`src/rtl/dram_axi_gate.sv`:
```
`default_nettype none
// +--------------------------------------------------------------------------+
// | dram_axi_gate: AXI4 calibration gate, outstanding-burst limiter and       |
// | drain controller in front of the DRAM controller slave port.              |
// | Optional perf counters: DRAM_AXI_GATE_PERF_EN                             |
// | Revision: 1.0                                                             |
// +--------------------------------------------------------------------------+

package dram_axi_gate_pkg;
    typedef struct packed {
        logic [5:0]  id;
        logic [47:0] addr;
        logic [7:0]  len;
        logic [2:0]  size;
        logic [1:0]  burst;
    } axi_ax_t;

    typedef struct packed {
        logic [63:0] data;
        logic [7:0]  strb;
        logic        last;
    } axi_w_t;

    typedef struct packed {
        logic [5:0] id;
        logic [1:0] resp;
    } axi_b_t;

    typedef struct packed {
        logic [5:0]  id;
        logic [63:0] data;
        logic [1:0]  resp;
        logic        last;
    } axi_r_t;

    typedef struct packed {
        axi_ax_t aw;
        logic    aw_valid;
        axi_w_t  w;
        logic    w_valid;
        logic    b_ready;
        axi_ax_t ar;
        logic    ar_valid;
        logic    r_ready;
    } axi_req_t;

    typedef struct packed {
        logic   aw_ready;
        logic   ar_ready;
        logic   w_ready;
        logic   b_valid;
        axi_b_t b;
        logic   r_valid;
        axi_r_t r;
    } axi_resp_t;
endpackage

module dram_axi_gate #(
    parameter type         axi_req_t     = dram_axi_gate_pkg::axi_req_t,
    parameter type         axi_resp_t    = dram_axi_gate_pkg::axi_resp_t,
    parameter int unsigned AddrWidth     = 48,
    parameter int unsigned DramAddrWidth = 32,
    parameter int unsigned MaxReadTxns   = 8,
    parameter int unsigned MaxWriteTxns  = 8,
    parameter int unsigned CalibTimeout  = 2**20
) (
    input  logic                                clk_i,
    input  logic                                rst_i,
    input  logic                                calib_done_i,
    input  logic                                flush_i,
    input  axi_req_t                            slv_req_i,
    output axi_resp_t                           slv_rsp_o,
    output axi_req_t                            mst_req_o,
    input  axi_resp_t                           mst_rsp_i,
    output logic [1:0]                          state_o,
    output logic [$clog2(MaxReadTxns+1)-1:0]    rd_outstanding_o,
    output logic [$clog2(MaxWriteTxns+1)-1:0]   wr_outstanding_o,
    output logic                                calib_timeout_o,
`ifdef DRAM_AXI_GATE_PERF_EN
    output logic [31:0]                         rd_beats_o,
    output logic [31:0]                         wr_beats_o,
    output logic [31:0]                         stall_cycles_o,
`endif
    output logic                                idle_o
);

    localparam int unsigned c_rd_w  = $clog2(MaxReadTxns+1);
    localparam int unsigned c_wr_w  = $clog2(MaxWriteTxns+1);
    localparam int unsigned c_tmo_w = (CalibTimeout > 1) ? $clog2(CalibTimeout) : 1;

    localparam logic [c_rd_w-1:0]    c_rd_max    = c_rd_w'(MaxReadTxns);
    localparam logic [c_wr_w-1:0]    c_wr_max    = c_wr_w'(MaxWriteTxns);
    localparam logic [c_tmo_w-1:0]   c_tmo_last  = c_tmo_w'(CalibTimeout - 1);
    localparam logic [AddrWidth-1:0] c_addr_mask = {AddrWidth{1'b1}} >> (AddrWidth - DramAddrWidth);

    localparam logic [1:0] c_st_wait_calib = 2'd0;
    localparam logic [1:0] c_st_run        = 2'd1;
    localparam logic [1:0] c_st_drain      = 2'd2;
    localparam logic [1:0] c_st_hold       = 2'd3;

    logic [1:0]         r_state;
    logic [1:0]         w_state_nxt;
    logic [c_rd_w-1:0]  r_rd_cnt;
    logic [c_wr_w-1:0]  r_wr_cnt;
    logic [c_wr_w-1:0]  r_wdat_cnt;
    logic [c_tmo_w-1:0] r_tmo_cnt;
    logic               r_calib_timeout;

    logic w_ar_admit, w_aw_admit, w_w_open;
    logic w_ar_hs, w_aw_hs, w_w_hs, w_w_last_hs, w_r_hs, w_r_last_hs, w_b_hs;
    logic w_drained;

    assign w_ar_admit = !rst_i && (r_state == c_st_run) && (r_rd_cnt < c_rd_max);
    assign w_aw_admit = !rst_i && (r_state == c_st_run) && (r_wr_cnt < c_wr_max);
    assign w_w_open   = !rst_i && (r_wdat_cnt != '0);

    // Payloads pass straight through; only valids/readies are gated and the
    // address bits above the DRAM window are cleared.
    always_comb begin
        mst_req_o          = slv_req_i;
        mst_req_o.aw.addr  = slv_req_i.aw.addr & c_addr_mask;
        mst_req_o.ar.addr  = slv_req_i.ar.addr & c_addr_mask;
        mst_req_o.ar_valid = slv_req_i.ar_valid & w_ar_admit;
        mst_req_o.aw_valid = slv_req_i.aw_valid & w_aw_admit;
        mst_req_o.w_valid  = slv_req_i.w_valid & w_w_open;

        slv_rsp_o          = mst_rsp_i;
        slv_rsp_o.ar_ready = mst_rsp_i.ar_ready & w_ar_admit;
        slv_rsp_o.aw_ready = mst_rsp_i.aw_ready & w_aw_admit;
        slv_rsp_o.w_ready  = mst_rsp_i.w_ready & w_w_open;

        if (rst_i) begin
            mst_req_o.b_ready = 1'b0;
            mst_req_o.r_ready = 1'b0;
            slv_rsp_o.b_valid = 1'b0;
            slv_rsp_o.r_valid = 1'b0;
        end
    end

    assign w_ar_hs     = mst_req_o.ar_valid & mst_rsp_i.ar_ready;
    assign w_aw_hs     = mst_req_o.aw_valid & mst_rsp_i.aw_ready;
    assign w_w_hs      = mst_req_o.w_valid & mst_rsp_i.w_ready;
    assign w_w_last_hs = w_w_hs & slv_req_i.w.last;
    assign w_r_hs      = slv_rsp_o.r_valid & slv_req_i.r_ready;
    assign w_r_last_hs = w_r_hs & mst_rsp_i.r.last;
    assign w_b_hs      = slv_rsp_o.b_valid & slv_req_i.b_ready;

    assign w_drained = (r_rd_cnt == '0) && (r_wr_cnt == '0) && (r_wdat_cnt == '0);

    always_comb begin
        w_state_nxt = r_state;
        case (r_state)
            c_st_wait_calib: if (calib_done_i && !flush_i) w_state_nxt = c_st_run;
            c_st_run:        if (flush_i || !calib_done_i) w_state_nxt = c_st_drain;
            c_st_drain:      if (w_drained) w_state_nxt = calib_done_i ? c_st_hold : c_st_wait_calib;
            c_st_hold: begin
                if (!calib_done_i) w_state_nxt = c_st_wait_calib;
                else if (!flush_i) w_state_nxt = c_st_run;
            end
            default:         w_state_nxt = c_st_wait_calib;
        endcase
    end

    always_ff @(posedge clk_i) begin
        if (rst_i) begin
            r_state         <= c_st_wait_calib;
            r_rd_cnt        <= '0;
            r_wr_cnt        <= '0;
            r_wdat_cnt      <= '0;
            r_tmo_cnt       <= '0;
            r_calib_timeout <= 1'b0;
        end else begin
            r_state <= w_state_nxt;

            case ({w_ar_hs, w_r_last_hs})
                2'b10:   r_rd_cnt <= r_rd_cnt + c_rd_w'(1);
                2'b01:   if (r_rd_cnt != '0) r_rd_cnt <= r_rd_cnt - c_rd_w'(1);
                default: ;
            endcase

            case ({w_aw_hs, w_b_hs})
                2'b10:   r_wr_cnt <= r_wr_cnt + c_wr_w'(1);
                2'b01:   if (r_wr_cnt != '0) r_wr_cnt <= r_wr_cnt - c_wr_w'(1);
                default: ;
            endcase

            case ({w_aw_hs, w_w_last_hs})
                2'b10:   r_wdat_cnt <= r_wdat_cnt + c_wr_w'(1);
                2'b01:   if (r_wdat_cnt != '0) r_wdat_cnt <= r_wdat_cnt - c_wr_w'(1);
                default: ;
            endcase

            // Timer saturates at its last value; the flag is sticky until reset.
            if (r_state == c_st_wait_calib) begin
                if (r_tmo_cnt == c_tmo_last) r_calib_timeout <= 1'b1;
                else                         r_tmo_cnt <= r_tmo_cnt + c_tmo_w'(1);
            end else begin
                r_tmo_cnt <= '0;
            end
        end
    end

`ifndef SYNTHESIS
    always_ff @(posedge clk_i) begin
        if (!rst_i) begin
            assert (!(w_r_last_hs && !w_ar_hs && r_rd_cnt == '0));
            assert (!(w_b_hs && !w_aw_hs && r_wr_cnt == '0));
        end
    end
`endif

`ifdef DRAM_AXI_GATE_PERF_EN
    logic [31:0] r_rd_beats, r_wr_beats, r_stall_cycles;
    logic        w_stall;

    assign w_stall = (slv_req_i.ar_valid && !w_ar_admit) || (slv_req_i.aw_valid && !w_aw_admit);

    always_ff @(posedge clk_i) begin
        if (rst_i) begin
            r_rd_beats     <= '0;
            r_wr_beats     <= '0;
            r_stall_cycles <= '0;
        end else begin
            if (w_r_hs)  r_rd_beats     <= r_rd_beats + 32'd1;
            if (w_w_hs)  r_wr_beats     <= r_wr_beats + 32'd1;
            if (w_stall) r_stall_cycles <= r_stall_cycles + 32'd1;
        end
    end

    assign rd_beats_o     = r_rd_beats;
    assign wr_beats_o     = r_wr_beats;
    assign stall_cycles_o = r_stall_cycles;
`endif

    assign state_o          = r_state;
    assign rd_outstanding_o = r_rd_cnt;
    assign wr_outstanding_o = r_wr_cnt;
    assign calib_timeout_o  = r_calib_timeout;
    assign idle_o           = (r_rd_cnt == '0) && (r_wr_cnt == '0);

endmodule
`default_nettype wire

```
`config.mk`:
```
export PLATFORM = ihp-sg13g2
export DESIGN_NAME = dram_axi_gate
export DESIGN_NICKNAME = d
export VERILOG_FILES = /design/src/rtl/dram_axi_gate.sv
export SDC_FILE = /design/constraint.sdc
export NUM_CORES = 1
export LEC_CHECK = 0
export BUFFER_PORTS_ARGS = -buffer_cell sg13g2_buf_2
export CAP_MARGIN = 40
export CORE_AREA = 35 35 176 179
export DETAILED_ROUTE_END_ITERATION = 7
export DIE_AREA = 0 0 211 214
export GPL_ROUTABILITY_DRIVEN = 0
export PLACE_DENSITY = 0.88
export SYNTH_ARGS = -nofsm -noshare
export SYNTH_HDL_FRONTEND = slang
export SYNTH_SLANG_ARGS = --single-unit
```
`constraint.sdc`:
```
create_clock -name clk_i -period 2.3 [get_ports clk_i]
set_clock_uncertainty 0.2 [all_clocks]
set_input_delay 0.115 -clock clk_i [delete_from_list [all_inputs] [get_ports clk_i]]
set_output_delay 0.115 -clock clk_i [all_outputs]
set_load 0.03 [all_outputs]
```
==> impl_metrics.env, run 1 <==
export IMPL_crit_buf_inv=8
export IMPL_final_layout_size_suffix_gt1_frac=0.1514
export IMPL_post_dp_hpwl_mm=10.72
export IMPL_cts_tree="built"
export IMPL_rows=37
export IMPL_period_share=0.8613
export IMPL_power_total_mw=1.424
export IMPL_synthesis_instances=514
export IMPL_placed_cell_area_um2=4433
export IMPL_ctsHtreeMaxLevel=3
export IMPL_ant_nets=0
export IMPL_cts_root_buf="buf_8"
export IMPL_initial_core_util=0.2889
export IMPL_dr_first_iter_drc_count=193
export IMPL_port_buffers=39
export IMPL_fillCellCount=1394
export IMPL_cts_setup_buffers=0
export IMPL_metal2_usage=0.05849
export IMPL_critPathCaptureType="register"
export IMPL_pre_cts_slack_ns=0.7186
export IMPL_globalRouteTotalUtil=0.03610
export IMPL_yosys_register_bits=35
export IMPL_highest_fanout_seen_on_the_critical_path=8
export IMPL_critical_path_max_stage_delay_ns=0.39
export IMPL_via_per_inst=6.426
export IMPL_synth_avg_cell_area_um2=11.06
export IMPL_clock_sink_count=35
export IMPL_min_clock_period_post_route_ns=1.981
export IMPL_finish_net_count=649
export IMPL_setup_violations=0
export IMPL_worstSkewPairLatency_ns=0.17
export IMPL_grt_pass1_vias=2357
export IMPL_power_ir_vdd_worst_v=0.001715
export IMPL_drc_errors=0
export IMPL_timing_slew_headroom=0.8624
export IMPL_critical_path_top_delay_family="buffers and inverters"
export IMPL_die_width_um=211
export IMPL_route_final_wire_length_mm=12.86
export IMPL_post_cts_resized=0
export IMPL_worstMarginPinSlew_ns=0.3451
export IMPL_maxCapViolCount=0
export IMPL_clk_pin_slew_ns=0.03
export IMPL_crit_path_frequent_cell="buf_1"
export IMPL_seq_area_frac_synth=0.3017
export IMPL_leakage_nw=943.7
export IMPL_crit_arrival_ns=1.84
export IMPL_final_max_slew_violation_count=0
export IMPL_tritoncts_num_buffers=9
export IMPL_use_metal3=0.07574
export IMPL_fin_hold_ws_ns=0.03002
export IMPL_multi_input_gate_area_um2=1755
export IMPL_setup_worst_path_start_class="input pin"
export IMPL_nWellTaps=0
export IMPL_final_hold_violation_count=0
export IMPL_die_area_um2=45150
export IMPL_placed_cells_incl_taps=332
export IMPL_critical_path_cell_chain="dlygate4sd3_1, buf_2, buf_1, buf_1, buf_1, inv_1, buf_1, nand2_1, a221oi_1, dlygate4sd3_1"
export IMPL_fin_cells=350
export IMPL_result_of_the_run="complete, no violations"
export IMPL_synthDistinctLibCells=29
export IMPL_timing_final_ws_setup_ns=0.3191
export IMPL_cts_path_max_buffers=2
export IMPL_finish_instance_area_um2=4737
export IMPL_route_detailed_wl_per_inst_um=36.75
export IMPL_tns_ns=0
export IMPL_global_route_wire_length_before_repair_mm=17.47
export IMPL_max_freq_mhz=504.8
export IMPL_grt_setup_unrepaired="no"
export IMPL_pins_over_their_fanout_limit=0
export IMPL_finish_utilization=0.2408
export IMPL_synth_area_um2=5683
export IMPL_num_vias=2249
export IMPL_grt_start_max_net_pins=9
export IMPL_critical_path_slowest_cell="dlygate4sd3_1"
export IMPL_n_antenna_cell=0
export IMPL_antenna_found_initial=0
export IMPL_critical_path_class="in -> reg"
export IMPL_drt_pass1_iterations=4
export IMPL_grt_util_metal4=0.007901
export IMPL_power_per_cell_area_nw_per_um2=300.5
export IMPL_ios=612
export IMPL_area_growth_pct=-16.63
export IMPL_worst_endpoint_required_ns=2.15
export IMPL_area_sequential_um2=1715
export IMPL_die_span_y_um=214
export IMPL_yosysWarnings=1
export IMPL_hold_class="in -> out"
export IMPL_fp_coreArea_um2=19670
export IMPL_gr_max_usage_layer="Metal3"
export IMPL_grt_remaining_overflow=0
-- placed cells by master, fill, tap and decap left out, drive strengths merged --
cell type,count
buf,56
dfrbpq,35
tiehi,35
tielo,32
nor3,18
inv,17
a21oi,17
nand2,16
nor2,15
nand3,13
o21ai,13
nor4,11
and2,10
nand4,10
xnor2,7
or4,7
nand2b,7
nor2b,6
or3,5
and3,4
mux2,4
dlygate4sd3,4
a21o,3
a221oi,2
nand3b,1
or2,1
and4,1
-- worst reg2reg max path, stage delays in order (launching register included) --
cell           delay (ns)
dfrbpq_1             0.23
nor4_1               0.33
and2_1               0.20
nand2_1              0.09
o21ai_1              0.11
a21oi_1              0.08
dlygate4sd3_1        0.39
-- final cells by class --
cell class,instances,share of cell area
Clock buffer,9,0.04481
Clock inverter,5,0.005745
Inverter,12,0.01379
Multi-Input combinational cell,171,0.3704
Sequential cell,35,0.3619
Tie cell,67,0.1026
Timing Repair Buffer,51,0.1007
-- logic make-up after synthesis --
logic type,after synthesis,share of synthesized area
compound gates,35,0.05971
flops,35,0.3017
simple gates,125,0.2184
xor+xnor,7,0.01788
mux,4,0.01277
buf+inv,306,0.3870
other cells,2,0.002554
-- power breakdown --
group | internal, mW | total, mW | switching, mW
logic | 0.0307 | 0.117 | 0.0861
clock network | 0.293 | 0.465 | 0.171
registers | 0.835 | 0.842 | 0.00662
-- cell usage after synthesis (all sizes together) --
cell type / number / area, um^2
buf: 294 / 2134
dfrbpq: 35 / 1715
nor3: 18 / 170.6
a21oi: 17 / 154.2
nand2: 16 / 116.1
nor2: 15 / 108.9
nand3: 13 / 117.9
o21ai: 13 / 117.9
inv: 12 / 65.32
nor4: 11 / 152.4
and2: 10 / 90.72
nand4: 10 / 108.9
nand2b: 7 / 68.95
or4: 7 / 101.6
xnor2: 7 / 101.6
nor2b: 6 / 54.43
or3: 5 / 63.50
and3: 4 / 50.80
mux2: 4 / 72.58
a21o: 3 / 38.10
a221oi: 2 / 29.03
and4: 1 / 14.52
nand3b: 1 / 12.70
or2: 1 / 9.072
tiehi: 1 / 7.258
tielo: 1 / 7.258
-- worst paths after layout --
kind,start,to,slack (ns),cells past startpoint
hold / removal,slv_req_i[111],mst_req_o[111],0.03,0
setup reg to reg,rd_outstanding_o[3]$_SDFFE_PP0P_,state_o[1]$_SDFFE_PP0P_,0.56,6
setup / recovery,rst_i,state_o[0]$_SDFFE_PP0P_,0.32,10
hold reg to reg,r_tmo_cnt[8]$_SDFFE_PP0N_,r_tmo_cnt[8]$_SDFFE_PP0N_,0.09,2
-- what timing repair did --
action                                  CTS  global route
hold endpoints to repair                  2             0
hold buffers                              4             0
endpoints found under the setup margin    0             0
-- registers in the layout (all words and copies together) (netlist names) --
signal            cells
r_tmo_cnt            20
r_wdat_cnt            4
rd_outstanding_o      4
wr_outstanding_o      4
state_o               2
calib_timeout_o       1
-- per-layer routing --
metal / vias up / routed length [um] / part of all wire
Metal3: 142 / 7014 / 0.55
Metal1: 1015 / - / -
Metal4: 2 / 625 / 0.049
Metal5: - / 55 / 0.0043
Metal2: 1090 / 5169 / 0.40
Power figures use the tool's default switching activity.
==> run 2, diff against run 1 <==
--- a/config.mk
+++ b/config.mk
@@ -5,13 +5,14 @@
 export SDC_FILE = /design/constraint.sdc
 export NUM_CORES = 1
 export LEC_CHECK = 0
+export ABC_AREA = 1
 export BUFFER_PORTS_ARGS = -buffer_cell sg13g2_buf_2
 export CAP_MARGIN = 40
 export CORE_AREA = 35 35 176 179
 export DETAILED_ROUTE_END_ITERATION = 7
 export DIE_AREA = 0 0 211 214
 export GPL_ROUTABILITY_DRIVEN = 0
-export PLACE_DENSITY = 0.88
+export PLACE_DENSITY = 0.89
 export SYNTH_ARGS = -nofsm -noshare
 export SYNTH_HDL_FRONTEND = slang
 export SYNTH_SLANG_ARGS = --single-unit
==> constraint.sdc (replaced) <==
create_clock -name clk_i -period 2.3 [get_ports clk_i]
set_clock_uncertainty 0.2 [all_clocks]
set_input_delay 0.115 -clock clk_i [delete_from_list [all_inputs] [get_ports clk_i]]
set_output_delay 0.115 -clock clk_i [all_outputs]
set_load 0.02 [all_outputs]
==> run 2 against run 1 <==
Fmax is 1.5% lower. Clock power hardly changed. Die area unchanged. Via count up 3.7%. First-iteration DRC count is 24% lower. Utilization rose by 0.77 points. Critical path depth down 1. Critical endpoint is now r_tmo_cnt[15]$_SDFFE_PP0N_. Largest cell class unchanged.
==> impl_metrics.env, run 2 <==
export IMPL_reg2reg_from="r_tmo_cnt[0]$_SDFFE_PP0N_"
export IMPL_topRoutingLayerUsed="Metal5"
export IMPL_yosys_register_bits=35
export IMPL_fin_cells=407
export IMPL_post_dp_hpwl_mm=11.40
export IMPL_yosys_area_top_type="buf_1"
export IMPL_placed_cells_incl_taps=391
export IMPL_critical_path_class="reg -> reg"
export IMPL_cts_root_buf="buf_8"
export IMPL_clock_sink_count=35
export IMPL_synth_top_cells_by_count="289 x buf_1, 49 x nand2_1, 47 x inv_1"
export IMPL_worstMarginPinSlew_ns=0.4238
export IMPL_synth_most_common_cell="buf_1"
export IMPL_synthDistinctLibCells=25
export IMPL_initial_core_util=0.2991
export IMPL_drc_errors=0
export IMPL_port_buffers=39
export IMPL_yosysWarnings=1
export IMPL_ctsHtreeMaxLevel=3
export IMPL_die_span_y_um=214
export IMPL_rows=37
export IMPL_tritoncts_num_buffers=9
export IMPL_mostFrequentLayoutCell="inv_1"
export IMPL_max_freq_mhz=497.1
export IMPL_result_of_the_run="complete, no violations"
export IMPL_fraction_of_synthesized_cell_area_taken_by_the_top_area_cell_type=0.3565
export IMPL_critPathCaptureType="register"
export IMPL_seq_area_frac_synth=0.2914
export IMPL_worstRegToRegCells=9
export IMPL_timing_final_ws_setup_ns=0.2883
export IMPL_pre_cts_slack_ns=0.2831
export IMPL_post_cts_resized=0
export IMPL_final_layout_size_suffix_gt1_frac=0.1474
export IMPL_setup_worst_path_start_class="register"
export IMPL_maxCapViolCount=0
export IMPL_route_final_wire_length_mm=13.50
export IMPL_dr_first_iter_drc_count=147
export IMPL_critical_path_destination="r_tmo_cnt[15]$_SDFFE_PP0N_"
export IMPL_synth_area_um2=5884
export IMPL_final_hold_violation_count=0
export IMPL_worst_endpoint_required_ns=2.15
export IMPL_worstSkewPairLatency_ns=0.17
export IMPL_hold_class="in -> out"
export IMPL_origin_of_the_worst_setup_path="r_tmo_cnt[0]$_SDFFE_PP0N_"
export IMPL_power_total_mw=1.653
export IMPL_tns_ns=0
export IMPL_cts_tree="built"
export IMPL_globalRouteTotalUtil=0.03799
export IMPL_highest_fanout_seen_on_the_critical_path=8
export IMPL_top_register="r_tmo_cnt"
export IMPL_fp_coreArea_um2=19670
export IMPL_clk_pin_slew_ns=0.03
export IMPL_ant_nets=0
export IMPL_cts_setup_buffers=0
export IMPL_min_clock_period_post_route_ns=2.012
export IMPL_finish_utilization=0.2486
export IMPL_die_area_um2=45150
export IMPL_area_growth_pct=-16.90
export IMPL_timing_slew_headroom=0.8310
export IMPL_synth_avg_cell_area_um2=10.27
export IMPL_grt_pass1_vias=2479
export IMPL_grt_start_max_net_pins=9
export IMPL_finish_net_count=706
export IMPL_drt_pass1_iterations=4
export IMPL_power_ir_vdd_worst_v=0.004518
export IMPL_antenna_found_initial=0
export IMPL_routedLengthmetal2_mm=6.135
export IMPL_route_detailed_wl_per_inst_um=33.16
export IMPL_largest_reg_flops=20
export IMPL_n_antenna_cell=0
export IMPL_pins_over_their_fanout_limit=0
export IMPL_power_per_cell_area_nw_per_um2=338.0
export IMPL_via_per_inst=5.730
export IMPL_crit_arrival_ns=1.86
export IMPL_leakage_nw=932.1
export IMPL_metal4WireLength_mm=1.544
export IMPL_min_delay_start="slv_req_i[135]"
export IMPL_metal3_wirelength_mm=5.808
export IMPL_synthesis_instances=573
export IMPL_setup_violations=0
export IMPL_yosys_most_used_dff="dfrbpq_1"
export IMPL_period_share=0.8747
export IMPL_grt_setup_unrepaired="no"
export IMPL_global_route_wire_length_before_repair_mm=18.37
export IMPL_ios=612
export IMPL_reg2reg_setup_slack_ns=0.29
export IMPL_die_width_um=211
export IMPL_final_max_slew_violation_count=0
export IMPL_nWellTaps=0
export IMPL_final_cell_mix="52 x inv_1, 49 x nand2_1, 40 x buf_2"
export IMPL_cts_path_max_buffers=2
export IMPL_num_vias=2332
export IMPL_grt_remaining_overflow=0
export IMPL_synth_top_cells_by_area="buf_1 36%, dfrbpq_1 29%, nand2_1 6.0%"
export IMPL_worst_r2r_endpoint="r_tmo_cnt[15]$_SDFFE_PP0N_"
-- run 2: cell types whose count changed in the layout (fill, tap and decap cells not counted), sizes merged, moves of 5 or more --
cell   previous run  this run
and2             10         0
inv              17        53
or3               5         0
nor4             11         0
nor3             18         8
nor2             15        29
nor2b             6        14
a21oi            17        30
o21ai            13        23
or4               7         0
nand2            16        51
-- run 2: area by class of cell --
class                      instances  area [um^2]
multi-input combinational        195         1747
clock buffer                       9        212.3
clock inverter                     5        27.22
tie                               67        486.3
inverter                          48        263.1
timing repair buffer              48        439.1
fill                            1401        14780
sequential                        35         1715
-- run 2: how the worst min path moves through the flow --
stage / end / slack (ns) / cells after the start
3_5_place_dp: mst_req_o[102] / 0.03 / 0
4_1_cts: mst_req_o[102] / 0.03 / 0
6_report: mst_req_o[135] / 0.03 / 0
5_1_grt: mst_req_o[26] / 0.03 / 0
2_1_floorplan: r_wdat_cnt[3]$_SDFFE_PP0P_ / 0.06 / 2
3_3_place_gp: mst_req_o[102] / 0.03 / 0
-- run 2: through the flow --
step | hold WS [ns] | instance area, um^2
after floorplan | 0.06439 | 6356
after global placement | 0.03008 | 4618
after detailed placement | 0.03008 | 4618
after CTS | 0.03008 | 4890
after global routing | 0.03013 | 4890
final | 0.03001 | 4890
-- run 2: cells by family (layout without fill, tap and decap cells) --
| logic type | count (synthesis) | count (layout) | synth area share |
|---|---|---|---|
| compound gates | 54 | 54 | 0.08356 |
| xor+xnor | 7 | 7 | 0.01727 |
| buf+inv | 341 | 110 | 0.4092 |
| flops | 35 | 35 | 0.2914 |
| other cells | 2 | 67 | 0.002467 |
| simple gates | 134 | 134 | 0.1961 |
-- run 2: worst max-delay path, stage by stage (launching register included) --
cell and delay [ns]:
dfrbpq_1 0.20, nand3_1 0.15, nor3_2 0.15, nand4_1 0.23, nor3_2 0.15, nand4_1 0.39, buf_1 0.20, nand2_1 0.08
nand2_1 0.07, a21oi_1 0.07
-- run 2: metal layers --
metal / global-route usage / vias to the layer above
Metal1: - / 1111
Metal3: 0.05884 / 152
Metal4: 0.02120 / 6
Metal2: 0.07612 / 1063
Metal5: 0 / -
-- run 2: where the power goes --
group	total, mW	switching [mW]	internal, mW
sequential	0.899	0.0246	0.875
clock	0.463	0.169	0.293
combinational	0.291	0.193	0.0978
-- run 2: what timing repair did --
action	4_1_cts	5_1_grt
setup endpoints to repair	0	0
endpoints found under the hold margin	2	0
hold buffers	2	0
==> run 3, diff against run 2 <==
--- a/config.mk
+++ b/config.mk
@@ -8,11 +8,11 @@
 export ABC_AREA = 1
 export BUFFER_PORTS_ARGS = -buffer_cell sg13g2_buf_2
 export CAP_MARGIN = 40
-export CORE_AREA = 35 35 176 179
+export CORE_AREA = 18 18 191 194
 export DETAILED_ROUTE_END_ITERATION = 7
-export DIE_AREA = 0 0 211 214
+export DIE_AREA = 0 0 209 212
 export GPL_ROUTABILITY_DRIVEN = 0
-export PLACE_DENSITY = 0.89
+export PLACE_DENSITY = 0.65
 export SYNTH_ARGS = -nofsm -noshare
 export SYNTH_HDL_FRONTEND = slang
 export SYNTH_SLANG_ARGS = --single-unit
==> run 3 against run 2 <==
Global-route usage is 0.48 points lower. Fmax is 3.4% higher. Register-to-register slack better by 0.07 ns. Largest power group unchanged. Highest routed layer unchanged. Routed wire length is 16% lower. Die area is 1.9% lower. Clock power is 0.9% higher. Non-clock buffer count is 1 lower.
==> impl_metrics.env, run 3 (synthesis gave the netlist of run 2 again) <==
export IMPL_mostFrequentLayoutCell="inv_1"
export IMPL_period_share=0.8460
export IMPL_fp_coreArea_um2=29960
export IMPL_netSwitchingPower_uw=378.6
export IMPL_multi_input_gate_area_um2=1747
export IMPL_gr_max_usage_layer="Metal2"
export IMPL_power_per_cell_area_nw_per_um2=337.2
export IMPL_finish_net_count=705
export IMPL_power_share_switching=0.2300
export IMPL_post_dp_hpwl_mm=8.944
export IMPL_initial_core_util=0.1964
export IMPL_tns_ns=0
export IMPL_cts_setup_buffers=0
export IMPL_power_frac_comb=0.170
export IMPL_worstMarginPinSlew_ns=0.3621
export IMPL_final_layout_size_suffix_gt1_frac=0.1453
export IMPL_clk_pin_slew_ns=0.03
export IMPL_critical_path_class="reg -> reg"
export IMPL_final_cell_mix="52 x inv_1, 49 x nand2_1, 39 x buf_2"
export IMPL_area_sequential_um2=1715
export IMPL_drc_errors=0
export IMPL_cellInternalPower_mw=1.266
export IMPL_fillCellCount=2226
export IMPL_ios=612
export IMPL_final_max_slew_violation_count=0
export IMPL_globalRouteTotalUtil=0.03321
export IMPL_tritoncts_num_buffers=9
export IMPL_area_growth_pct=-17.05
export IMPL_result_of_the_run="complete, no violations"
export IMPL_cts_tree="built"
export IMPL_rows=46
export IMPL_pre_cts_slack_ns=0.3760
export IMPL_largest_reg_flops=20
export IMPL_max_freq_mhz=513.9
export IMPL_timing_final_ws_setup_ns=0.3543
export IMPL_nWellTaps=0
export IMPL_critPathCaptureType="register"
export IMPL_die_area_um2=44310
export IMPL_grt_util_metal4=0.01963
export IMPL_grt_start_max_net_pins=9
export IMPL_use_metal3=0.05367
export IMPL_n_antenna_cell=0
export IMPL_ant_nets=0
export IMPL_num_vias=2269
export IMPL_maxCapViolCount=0
export IMPL_ctsHtreeMaxLevel=3
export IMPL_worst_endpoint_required_ns=2.15
export IMPL_highest_fanout_seen_on_the_critical_path=8
export IMPL_setup_worst_path_start_class="register"
export IMPL_final_hold_violation_count=0
export IMPL_hold_class="in -> out"
export IMPL_setup_violations=0
export IMPL_worstSkewPairLatency_ns=0.17
export IMPL_power_share_clock=0.284
export IMPL_clock_sink_count=35
export IMPL_leakage_nw=1571
export IMPL_global_route_wire_length_before_repair_mm=16.51
export IMPL_timing_slew_headroom=0.8556
export IMPL_post_cts_resized=0
export IMPL_die_width_um=209
export IMPL_drt_pass1_iterations=4
export IMPL_grt_pass1_vias=2324
export IMPL_cts_path_max_buffers=2
export IMPL_sequentialPowerShare=0.546
export IMPL_route_final_wire_length_mm=11.28
export IMPL_top_register="r_tmo_cnt"
export IMPL_min_clock_period_post_route_ns=1.946
export IMPL_grt_remaining_overflow=0
export IMPL_port_buffers=39
export IMPL_die_span_y_um=212
export IMPL_antenna_found_initial=0
export IMPL_metal2_usage=0.06293
export IMPL_via_per_inst=5.589
export IMPL_power_ir_vdd_worst_v=0.009241
export IMPL_cts_root_buf="buf_8"
export IMPL_pins_over_their_fanout_limit=0
export IMPL_crit_arrival_ns=1.80
export IMPL_grt_setup_unrepaired="no"
export IMPL_route_detailed_wl_per_inst_um=27.78
export IMPL_dr_first_iter_drc_count=71
-- run 3: changes by cell type in the layout (fill, tap and decap cells not counted), sizes merged --
cell / delta
buf: -1
-- run 3: through the flow --
stage / hold WS, ns / util / cell area [um^2] / total power, mW / cells
after CTS: 0.03008 / 0.1629 / 4881 / 1.662 / 406
after floorplan: 0.06439 / - / 6356 / 1.342 / 638
after detailed placement: 0.03008 / 0.1538 / 4609 / 1.184 / 390
after global placement: 0.03008 / 0.1538 / 4609 / 1.182 / 390
final: 0.03002 / 0.1629 / 4881 / 1.646 / 406
after global routing: 0.03012 / 0.1629 / 4881 / 1.729 / 406
-- run 3: power groups by stage --
stage          combinational, mW  sequential (mW)  clock [mW]
2_1_floorplan              0.429            0.913           0
3_3_place_gp               0.276            0.906           0
3_5_place_dp               0.277            0.907           0
4_1_cts                    0.281            0.900       0.482
5_1_grt                    0.318            0.903       0.508
6_report                   0.280            0.899       0.467
-- run 3: area by class of cell --
type / count / share of cell area
timing repair buffer: 47 / 0.08810
clock buffer: 9 / 0.04349
sequential: 35 / 0.3513
inverter: 48 / 0.05390
clock inverter: 5 / 0.005576
tie: 67 / 0.09963
multi-input combinational: 195 / 0.3580
-- run 3: path summary, 6_finish.rpt --
kind | from | to | cells past startpoint | slack, ns
worst min-delay path | slv_req_i[142] | mst_req_o[142] | 0 | 0.03
worst max-delay path | r_tmo_cnt[0]$_SDFFE_PP0N_ | r_tmo_cnt[10]$_SDFFE_PP0N_ | 9 | 0.35
worst max register to register | r_tmo_cnt[0]$_SDFFE_PP0N_ | r_tmo_cnt[10]$_SDFFE_PP0N_ | 9 | 0.35
worst min register to register | r_wdat_cnt[3]$_SDFFE_PP0P_ | r_wdat_cnt[3]$_SDFFE_PP0P_ | 2 | 0.09
-- run 3: layer usage --
| layer | share of wire | vias up | wire (um) |
|---|---|---|---|
| Metal1 | - | 1104 | - |
| Metal5 | 0.0013 | - | 15 |
| Metal3 | 0.44 | 150 | 4991 |
| Metal2 | 0.44 | 1011 | 5013 |
| Metal4 | 0.11 | 4 | 1258 |
-- run 3: what timing repair did --
| item | 4_1_cts | 5_1_grt |
|---|---|---|
| hold buffers | 2 | 0 |
| hold endpoints to repair | 3 | 0 |
| setup endpoints to repair | 0 | 0 |
-- run 3: critical path, stage by stage, from the launching register on --
cell,delay (ns)
dfrbpq_1,0.20
nand3_1,0.15
nor3_2,0.15
nand4_1,0.23
nor3_2,0.13
nand4_1,0.34
buf_1,0.23
nand3_1,0.09
nand2_2,0.06
nor2_2,0.05
